--- src/rtl/pe_pkg.sv ---
// Shared types and constants for the PE psum collector slice.
package pe_pkg;
  localparam int PE_DATA_W   = 16;
  // PE_EN is registered, so one slot stays free for a sample already in flight
  localparam int PE_EN_SLACK = 1;

  typedef enum logic [1:0] {
    IDLE    = 2'd0,
    COLLECT = 2'd1,
    DRAIN   = 2'd2,
    DONE    = 2'd3
  } coll_state_e;
endpackage

--- src/rtl/pe_psum_collector_if.sv ---
// PE-side and memory-side signals of the psum collector, bundled in one interface.
interface pe_psum_collector_if #(
  parameter int DATA_WIDTH = 16,
  parameter int CNT_WIDTH  = 8
);
  logic                  start;
  logic [CNT_WIDTH-1:0]  row_len;
  logic [DATA_WIDTH-1:0] psum_data_P2M;
  logic                  PE_VALID;
  logic                  PE_EN;
  logic [DATA_WIDTH-1:0] out_data;
  logic                  out_valid;
  logic                  out_ready;
  logic                  out_last;
  logic                  busy;
  logic                  done;
  logic                  overflow;

  modport master (
    output start, row_len, psum_data_P2M, PE_VALID, out_ready,
    input  PE_EN, out_data, out_valid, out_last, busy, done, overflow
  );

  modport slave (
    input  start, row_len, psum_data_P2M, PE_VALID, out_ready,
    output PE_EN, out_data, out_valid, out_last, busy, done, overflow
  );
endinterface

--- src/rtl/pe_sync_fifo.sv ---
// First-word-fall-through synchronous FIFO; push while full is accepted only with a same-cycle pop.
module pe_sync_fifo #(
  parameter int DATA_WIDTH = 16,
  parameter int DEPTH      = 8,
  localparam int AW = $clog2(DEPTH),
  localparam int CW = AW + 1
) (
  input  logic                  clk,
  input  logic                  rst,
  input  logic                  push,
  input  logic [DATA_WIDTH-1:0] din,
  input  logic                  pop,
  output logic [DATA_WIDTH-1:0] dout,
  output logic                  full,
  output logic                  empty,
  output logic [CW-1:0]         count
);
  logic [DATA_WIDTH-1:0] mem [DEPTH];
  logic [AW-1:0]         wptr, rptr;
  logic                  do_push, do_pop;

  assign empty   = (count == '0);
  assign full    = (count == CW'(DEPTH));
  assign do_pop  = pop && !empty;
  assign do_push = push && (!full || do_pop);
  assign dout    = empty ? '0 : mem[rptr];

  always_ff @(posedge clk or posedge rst) begin
    if (rst) begin
      wptr  <= '0;
      rptr  <= '0;
      count <= '0;
    end else begin
      if (do_push) wptr <= wptr + AW'(1);
      if (do_pop)  rptr <= rptr + AW'(1);
      count <= count + CW'(do_push) - CW'(do_pop);
    end
  end

  // storage needs no reset: dout is masked while empty
  always_ff @(posedge clk) begin
    if (do_push) mem[wptr] <= din;
  end
endmodule

--- src/rtl/pe_psum_collector.sv ---
// Buffers one row of PE partial sums, throttles the PE via PE_EN, streams the row downstream.
module pe_psum_collector
  import pe_pkg::*;
#(
  parameter int DATA_WIDTH = PE_DATA_W,
  parameter int FIFO_DEPTH = 8,
  parameter int CNT_WIDTH  = 8,
  localparam int CW = $clog2(FIFO_DEPTH) + 1
) (
  input  logic               clk,
  input  logic               rst,
  pe_psum_collector_if.slave bus
);
  coll_state_e           state, state_n;
  logic [CNT_WIDTH-1:0]  row_len_q, push_cnt, pop_cnt;
  logic                  pe_en_q, overflow_q;
  logic                  push, pop, drop, last_beat, in_row;
  logic                  full, empty;
  logic [CW-1:0]         count, count_nxt;
  logic [DATA_WIDTH-1:0] head;

  pe_sync_fifo #(.DATA_WIDTH(DATA_WIDTH), .DEPTH(FIFO_DEPTH)) u_fifo (
    .clk   (clk),
    .rst   (rst),
    .push  (push),
    .din   (bus.psum_data_P2M),
    .pop   (pop),
    .dout  (head),
    .full  (full),
    .empty (empty),
    .count (count)
  );

  assign in_row    = (state == COLLECT) && bus.PE_VALID && (push_cnt < row_len_q);
  assign pop       = !empty && bus.out_ready;
  assign push      = in_row && (!full || pop);
  assign drop      = in_row && full && !pop;
  assign last_beat = (pop_cnt == row_len_q - CNT_WIDTH'(1));
  assign count_nxt = count + CW'(push) - CW'(pop);

  assign bus.out_valid = !empty;
  assign bus.out_data  = head;
  assign bus.out_last  = !empty && last_beat;
  assign bus.PE_EN     = pe_en_q;
  assign bus.busy      = (state != IDLE);
  assign bus.done      = (state == DONE);
  assign bus.overflow  = overflow_q;

  always_comb begin
    state_n = state;
    unique case (state)
      IDLE:    if (bus.start) state_n = (bus.row_len != '0) ? COLLECT : DONE;
      COLLECT: if (push && (push_cnt == row_len_q - CNT_WIDTH'(1))) state_n = DRAIN;
      DRAIN:   if (pop && last_beat) state_n = DONE;
      DONE:    state_n = IDLE;
      default: state_n = IDLE;
    endcase
  end

  always_ff @(posedge clk or posedge rst) begin
    if (rst) begin
      state      <= IDLE;
      row_len_q  <= '0;
      push_cnt   <= '0;
      pop_cnt    <= '0;
      pe_en_q    <= 1'b0;
      overflow_q <= 1'b0;
    end else begin
      state <= state_n;
      if (state == IDLE && bus.start) begin
        row_len_q  <= bus.row_len;
        push_cnt   <= '0;
        pop_cnt    <= '0;
        overflow_q <= 1'b0;
      end else begin
        if (push) push_cnt <= push_cnt + CNT_WIDTH'(1);
        if (pop)  pop_cnt  <= pop_cnt + CNT_WIDTH'(1);
        if (drop) overflow_q <= 1'b1;
      end
      // computed from next-cycle state/occupancy so the registered flag tracks the current ones
      pe_en_q <= (state_n == COLLECT) && (count_nxt <= CW'(FIFO_DEPTH - 1 - PE_EN_SLACK));
    end
  end
endmodule

--- src/flat_wrapper.sv ---
// flat-port wrapper written by rule: the top's interface ports become plain ports
module pe_psum_collector_flat import pe_pkg::*;
#(
  parameter int DATA_WIDTH = PE_DATA_W,
  parameter int FIFO_DEPTH = 8,
  parameter int CNT_WIDTH  = 8,
  localparam int CW = $clog2(FIFO_DEPTH) + 1
)
  (clk, rst, bus_start, bus_row_len, bus_psum_data_P2M, bus_PE_VALID, bus_out_ready, bus_PE_EN, bus_out_data, bus_out_valid, bus_out_last, bus_busy, bus_done, bus_overflow);
  pe_psum_collector_if #(.DATA_WIDTH(DATA_WIDTH), .CNT_WIDTH(CNT_WIDTH)) bus_i ();
  input  logic clk;
  input  logic rst;
  input wire logic [$bits(bus_i.start)-1:0] bus_start;
  input wire logic [$bits(bus_i.row_len)-1:0] bus_row_len;
  input wire logic [$bits(bus_i.psum_data_P2M)-1:0] bus_psum_data_P2M;
  input wire logic [$bits(bus_i.PE_VALID)-1:0] bus_PE_VALID;
  input wire logic [$bits(bus_i.out_ready)-1:0] bus_out_ready;
  output wire logic [$bits(bus_i.PE_EN)-1:0] bus_PE_EN;
  output wire logic [$bits(bus_i.out_data)-1:0] bus_out_data;
  output wire logic [$bits(bus_i.out_valid)-1:0] bus_out_valid;
  output wire logic [$bits(bus_i.out_last)-1:0] bus_out_last;
  output wire logic [$bits(bus_i.busy)-1:0] bus_busy;
  output wire logic [$bits(bus_i.done)-1:0] bus_done;
  output wire logic [$bits(bus_i.overflow)-1:0] bus_overflow;
  assign bus_i.start = bus_start;
  assign bus_i.row_len = bus_row_len;
  assign bus_i.psum_data_P2M = bus_psum_data_P2M;
  assign bus_i.PE_VALID = bus_PE_VALID;
  assign bus_i.out_ready = bus_out_ready;
  assign bus_PE_EN = bus_i.PE_EN;
  assign bus_out_data = bus_i.out_data;
  assign bus_out_valid = bus_i.out_valid;
  assign bus_out_last = bus_i.out_last;
  assign bus_busy = bus_i.busy;
  assign bus_done = bus_i.done;
  assign bus_overflow = bus_i.overflow;
  pe_psum_collector #(.DATA_WIDTH(DATA_WIDTH), .FIFO_DEPTH(FIFO_DEPTH), .CNT_WIDTH(CNT_WIDTH)) u_core (.clk(clk), .rst(rst), .bus(bus_i));
endmodule
--- config.mk ---
export PLATFORM = asap7
export DESIGN_NAME = pe_psum_collector_flat
export DESIGN_NICKNAME = d
export VERILOG_FILES = /design/src/rtl/pe_pkg.sv /design/src/rtl/pe_psum_collector_if.sv /design/src/rtl/pe_sync_fifo.sv /design/src/rtl/pe_psum_collector.sv /design/src/flat_wrapper.sv
export SDC_FILE = /design/constraint.sdc
export NUM_CORES = 1
export LEC_CHECK = 0
export BUFFER_PORTS_ARGS = -buffer_cell BUFx2_ASAP7_75t_R
export CORE_ASPECT_RATIO = 1.1
export CORE_UTILIZATION = 35
export CORNER = WC
export DETAILED_ROUTE_END_ITERATION = 10
export PLACE_DENSITY = 0.51
export SYNTH_ARGS = -nofsm -noshare
export SYNTH_HDL_FRONTEND = slang
export SYNTH_HIERARCHICAL = 1
export SYNTH_MINIMUM_KEEP_SIZE = 0
export SYNTH_SLANG_ARGS = --single-unit
--- constraint.sdc ---
# times in ps, capacitances in fF
create_clock -name clk -period 770 [get_ports clk]
set_input_delay 115.5 -clock clk [delete_from_list [all_inputs] [get_ports clk]]
set_output_delay 115.5 -clock clk [all_outputs]
set_load 1 [all_outputs]
* Word level (Yosys, flattened, before mapping) *
Memory sizes are Yosys's and may differ from the RTL's.
Index checks and enable logic that the tools add are counted.

cells by class
  eq/ne operators = 7
  add/subtract/negate cells = 9
  order comparisons = 2
  reduce and logical (&&, ||, !) cells = 25
  muxes and demuxes = 14

operators by type and width
  cell                 number
  $mux 8               4
  $add 8x1->8 const B  2
  $eq 8x8->1           2
  $mux 16              1
  $logic_and 1x1->1    13
  $add 4x1->4          2
  $lt 8x8->1           1
  $mux 2               4
  $pmux 2 s4           1
  $reduce_bool 2->1    4
  $reduce_bool 8->1    1
  $sub 4x1->4          2
  $sub 8x1->8 const B  1
  $add 3x1->3 const B  2
  $eq 2x1->1 const B   2
  $eq 2x2->1 const B   2
  $eq 4x4->1 const B   1
  $le 4x3->1 const B   1
  $logic_not 4->1      1
  $mux 1               4
  $logic_not 1->1      3
  $logic_not 2->1      1
  $logic_or 1x1->1     2

word-level totals
  bits in registers = 38
  RAM bits = 128
  logic and storage cells = 67
  memories kept = 1
  output and inout port bits = 22

memories
  memory             words  width  rd ports  clocked after memory_dff  write ports  line                text
  u_core.u_fifo.mem  8      16     1         0                         1            pe_sync_fifo.sv:18  logic [DATA_WIDTH-1:0] mem [DEPTH];

* Longest topological paths before layout *
  depth in word-level cells = 10
  depth in mapped cells = 15
  depth with buffers taken out = 12

* Hierarchy *
The synthesis kept the hierarchy.

modules (own cells, without submodules)
  module             cells each  instances  area an instance (um^2)
  pe_sync_fifo       808         1          100.063
  pe_psum_collector  227         1          30.341

* Worst setup path before layout *
Ideal clock, no wire load.

  path type = reg-to-reg
  start point = register u_core.u_fifo.count[0]
  end point = register u_core.u_fifo.count[2]
  setup time = 34.3 ps
  arrival time = 679.3 ps
  setup slack = 56.4 ps
  stages on the path, launching flop included = 15
  period minus slack after synthesis = 713.6 ps
  buffers on the path = 2
  cell sequence = DFFASRHQNx1 -> NAND3x2 -> OR2x2 -> INVx2 -> INVx1 -> NAND2x1 -> AND2x2 -> NOR2x1 -> BUFx2 -> INVx1 -> OA211x2 -> BUFx2 -> FAx1 -> XNOR2x2 -> XNOR2x2

between the ends
  word-level cells in the longest chain between the ends = 8
  elaborated cells between the ends (all ways) = 12
  those cells by class = 2 x add/sub; 1 x eq/ne; 9 x reduce/logical

RTL lines
  what                    line                     text
  from (decl)             pe_sync_fifo.sv:16       output logic [CW-1:0] count
  from (signal assigned)  pe_sync_fifo.sv:36       count <= count + CW'(do_push) - CW'(do_pop);
  $logic_not 4->1         pe_sync_fifo.sv:22       assign empty = (count == '0);
  via u_core.empty        pe_psum_collector.sv:18  logic full, empty;
  $logic_not 1->1         -
  via bus_out_valid       flat_wrapper.sv:20       output wire logic [$bits(bus_i.out_valid)-1:0] bus_out_valid;
  $logic_and 1x1->1       pe_psum_collector.sv:35  assign pop = !empty && bus.out_ready;
  $logic_or 1x1->1        pe_psum_collector.sv:36  assign push = in_row && (!full || pop);
  $logic_and 1x1->1       pe_psum_collector.sv:36
  via u_core.push         pe_psum_collector.sv:17  logic push, pop, drop, last_beat, in_row;
  $logic_and 1x1->1       pe_sync_fifo.sv:25       assign do_push = push && (!full || do_pop);
  $add 4x1->4             pe_sync_fifo.sv:36
  $sub 4x1->4             pe_sync_fifo.sv:36

The timed path passes the listed nets, and every way through them passes these cells.
A chain may end at the register's enable or synchronous reset.

* Worst setup path after layout *
  start point = register u_core.row_len_q[0]
  end point = output bus_out_last

between the ends
  word-level cells in the longest chain between the ends = 3

RTL lines
  what                    line                     text
  from (decl)             pe_psum_collector.sv:15  logic [CNT_WIDTH-1:0] row_len_q, push_cnt, pop_cnt;
  from (signal assigned)  pe_psum_collector.sv:71  row_len_q <= bus.row_len;
  $sub 8x1->8             pe_psum_collector.sv:38  assign last_beat = (pop_cnt == row_len_q - CNT_WIDTH'(1));
  $eq 8x8->1              pe_psum_collector.sv:38
  $logic_and 1x1->1       pe_psum_collector.sv:43  assign bus.out_last = !empty && last_beat;
  to (decl)               flat_wrapper.sv:21       output wire logic [$bits(bus_i.out_last)-1:0] bus_out_last;

No other way between the ends.

==> impl_metrics.toml <==
[worst_setup_path]
critPathSlowestCell = "DFFASRHQNx1"
worst_path_most_repeated_cell = "BUFx2"
worst-path-max-fanout = 6
arrival_ps = 615
reg2reg_depth = 11
r2r_slack_ps = 74
critPathBufInv = 2
startpoint_type = "flip-flop"
r2r-start = "u_core/u_fifo/count[0]"
critPathKind = "flip-flop to output port"
cp.required_ps = 655
crit_family = "simple AND/OR/NAND/NOR gates"
slowest_delay_ps = 114
critPathCaptureType = "output port"
crit_chain = "BUFx2 -> AND5x2 -> XNOR2x2 -> XOR2x2 -> AND4x1 -> AND2x2 -> BUFx2"
r2r-end = "u_core/u_fifo/mem[1][13]"

[clocking]
cts_max_level = 4
cts_tree = "done"
cts_root_buf = "BUFx4"
path_clk_slew_ps = 25
cts_setup_buffers = 0
clock_path_buffers = 2
clk_latency_ps = 128
cts.repair.resized = 0
clock_sinks = 166
cts_buffers = 17
postCtsHoldBufs = 0

[placed_design]
place_hpwl_um = 1950
place_congestion = 0.542
placed_area_um2 = 135
portBuffers = 50

[timing]
drv_slew = 0
min_period_over_period_pct = 94.9
hold_viol = 0
fin_setup_tns_ps = 0
rsz0062_at_grt = "no"
slew_headroom_pct = 27.5
hold_ws_ps = 22.6
finalSetupViolCount = 0
period_minus_slack_ps = 730
timing.fmax_mhz = 1370
fin_skew_ps = 8.26
tightest_slew_ps = 232

[die]
initial_core_util_pct = 35.5
pin_count = 51
fp.dieH_um = 22.2
row_count = 74
core-area_um2 = 367
die_area_um2 = 454
die_x_um = 20.4

[synth]
netlist_instances = 1035
synth_seq_cells = 166
synth.cell_area_um2 = 130
synthDistinctLibCells = 43
synth_largest_area_cell = "DFFHQNx1"
yosys_warnings = 34
ys_seq_area_share_pct = 39.7
yosys.area.top_type_share_pct = 28.6
synthFlopType = "DFFHQNx1"
avgSynthCellArea_um2 = 0.126
postSynth.asyncResetShare_pct = 22.9
synth_area_leaders = "DFFHQNx1, DFFASRHQNx1, AO21x1"

[global_route]
grt_overflow_total = 0
grt.total_usage_pct = 8.37
grt_max_degree = 82
first_global_vias = 8152
grt_pass1_wl_um = 4680

[routing]
first_iter_violations = 209
via_per_inst = 7.37
via_count = 9149
post-route-drc-count = 0
m4_length_um = 213
wl_m2_um = 1300
wl_per_cell_um = 2.49
ant_nets = 0
wl_m3_um = 1530
wl_um = 3090
drtPass1Iterations = 4

[run_status]
status = "finished clean"

[hold_path]
holdPathStages = 2
hold_path_end = "u_core/row_len_q[4]"
min_path_type = "primary input to flip-flop"
min_from = "bus_row_len[4]"

[final_layout]
drive_gt1_share_pct = 30.8
layout.nets = 1112
synthToLayoutAreaGrowth_pct = 7.66
final_cell_mix = "AO21x1, INVx1, DFFHQNx1"
final_common_cell = "AO21x1"
fillers = 1837
final_util_pct = 38.3
fin_area_um2 = 140
antenna_cells = 0

[job]
maxCapViolations = 0

[power]
peakVddDrop_mv = 1.98
power_density_nw_per_um2 = 8860
power_w = 0.00124
p_leak_nw = 1510
worst max-delay path by stage:
stage                           start                  endpoint  slack [ps]  cells past startpoint
2_1_floorplan  u_core/u_fifo/count[0]    u_core/u_fifo/count[2]          56                     14
3_5_place_dp   u_core/u_fifo/count[0]  u_core/u_fifo/mem[1][13]          78                     11
3_3_place_gp   u_core/u_fifo/count[0]   u_core/u_fifo/mem[1][8]          88                     11
6_report          u_core/row_len_q[0]              bus_out_last          40                      7
4_1_cts           u_core/row_len_q[0]              bus_out_last          29                      7
5_1_grt           u_core/row_len_q[0]              bus_out_last           8                      7
per-layer routing:
metal | share of wire, % | GRT usage [%] | up-vias
M2 | 42 | 20.0 | 5143
M1 | - | - | 3536
M6 | 0 | 0 | 0
M7 | 0 | 0 | -
M5 | 1.7 | 1.78 | 0
M4 | 6.9 | 2.08 | 52
M3 | 49 | 16.8 | 418
final cells by class:
type,count,area (um^2),share of cell area (%)
Clock buffer,24,4.51,3.21
Clock inverter,7,0.904,0.644
Inverter,135,6.01,4.28
Multi-Input combinational cell,642,65.0,46.3
Sequential cell,166,51.7,36.8
Tap cell,148,4.32,3.07
Tie cell,38,1.66,1.18
Timing Repair Buffer,82,6.25,4.46
cells by family (layout without fill, tap and decap cells):
family,Yosys count,in the layout,synth area share [%]
adder cells (fa/ha/maj),1,1,0.157
other,2,38,0.0671
AO/OA/AOI/OAI,319,319,25.1
flip-flops,166,166,39.7
AND/OR/NAND/NOR,297,297,21.5
buffers and inverters,225,248,10.4
XOR/XNOR,25,25,3.09
state kept, by name, indices dropped and copies added, names as in the netlist:
register and flops:
u_core/bus.PE_EN 1, u_core/u_fifo/count 4, u_core/push_cnt 8, u_core/u_fifo/rptr 3
u_core/u_fifo/wptr 3, u_core/state 2, u_core/row_len_q 8, u_core/pop_cnt 8
u_core/bus.overflow 1, u_core/u_fifo/mem 128
per-stage QoR:
step / std cells / worst slack [ps]
2_1_floorplan: 1071 / 56.4
3_3_place_gp: 1211 / 88.4
3_5_place_dp: 1211 / 78.0
4_1_cts: 1242 / 29.4
5_1_grt: 1242 / 7.71
6_report: 1242 / 39.6
synth_stat cells (all sizes together) (26+ instances only):
| cell | instances |
|---|---|
| BUF | 90 |
| AND2 | 65 |
| OA211 | 43 |
| DFFASRHQN | 38 |
| NAND2 | 56 |
| DFFHQN | 128 |
| AND4 | 40 |
| AO21 | 176 |
| AND3 | 82 |
| OA21 | 30 |
| OAI21 | 26 |
| INV | 135 |
report_power, final:
group          internal [W]  switching (W)  leakage (nW)
Sequential         0.000365      0.0000666           474
Combinational      0.000323       0.000311           936
Clock             0.0000980      0.0000799           103
No activity file was read; power rests on OpenSTA's default activity.
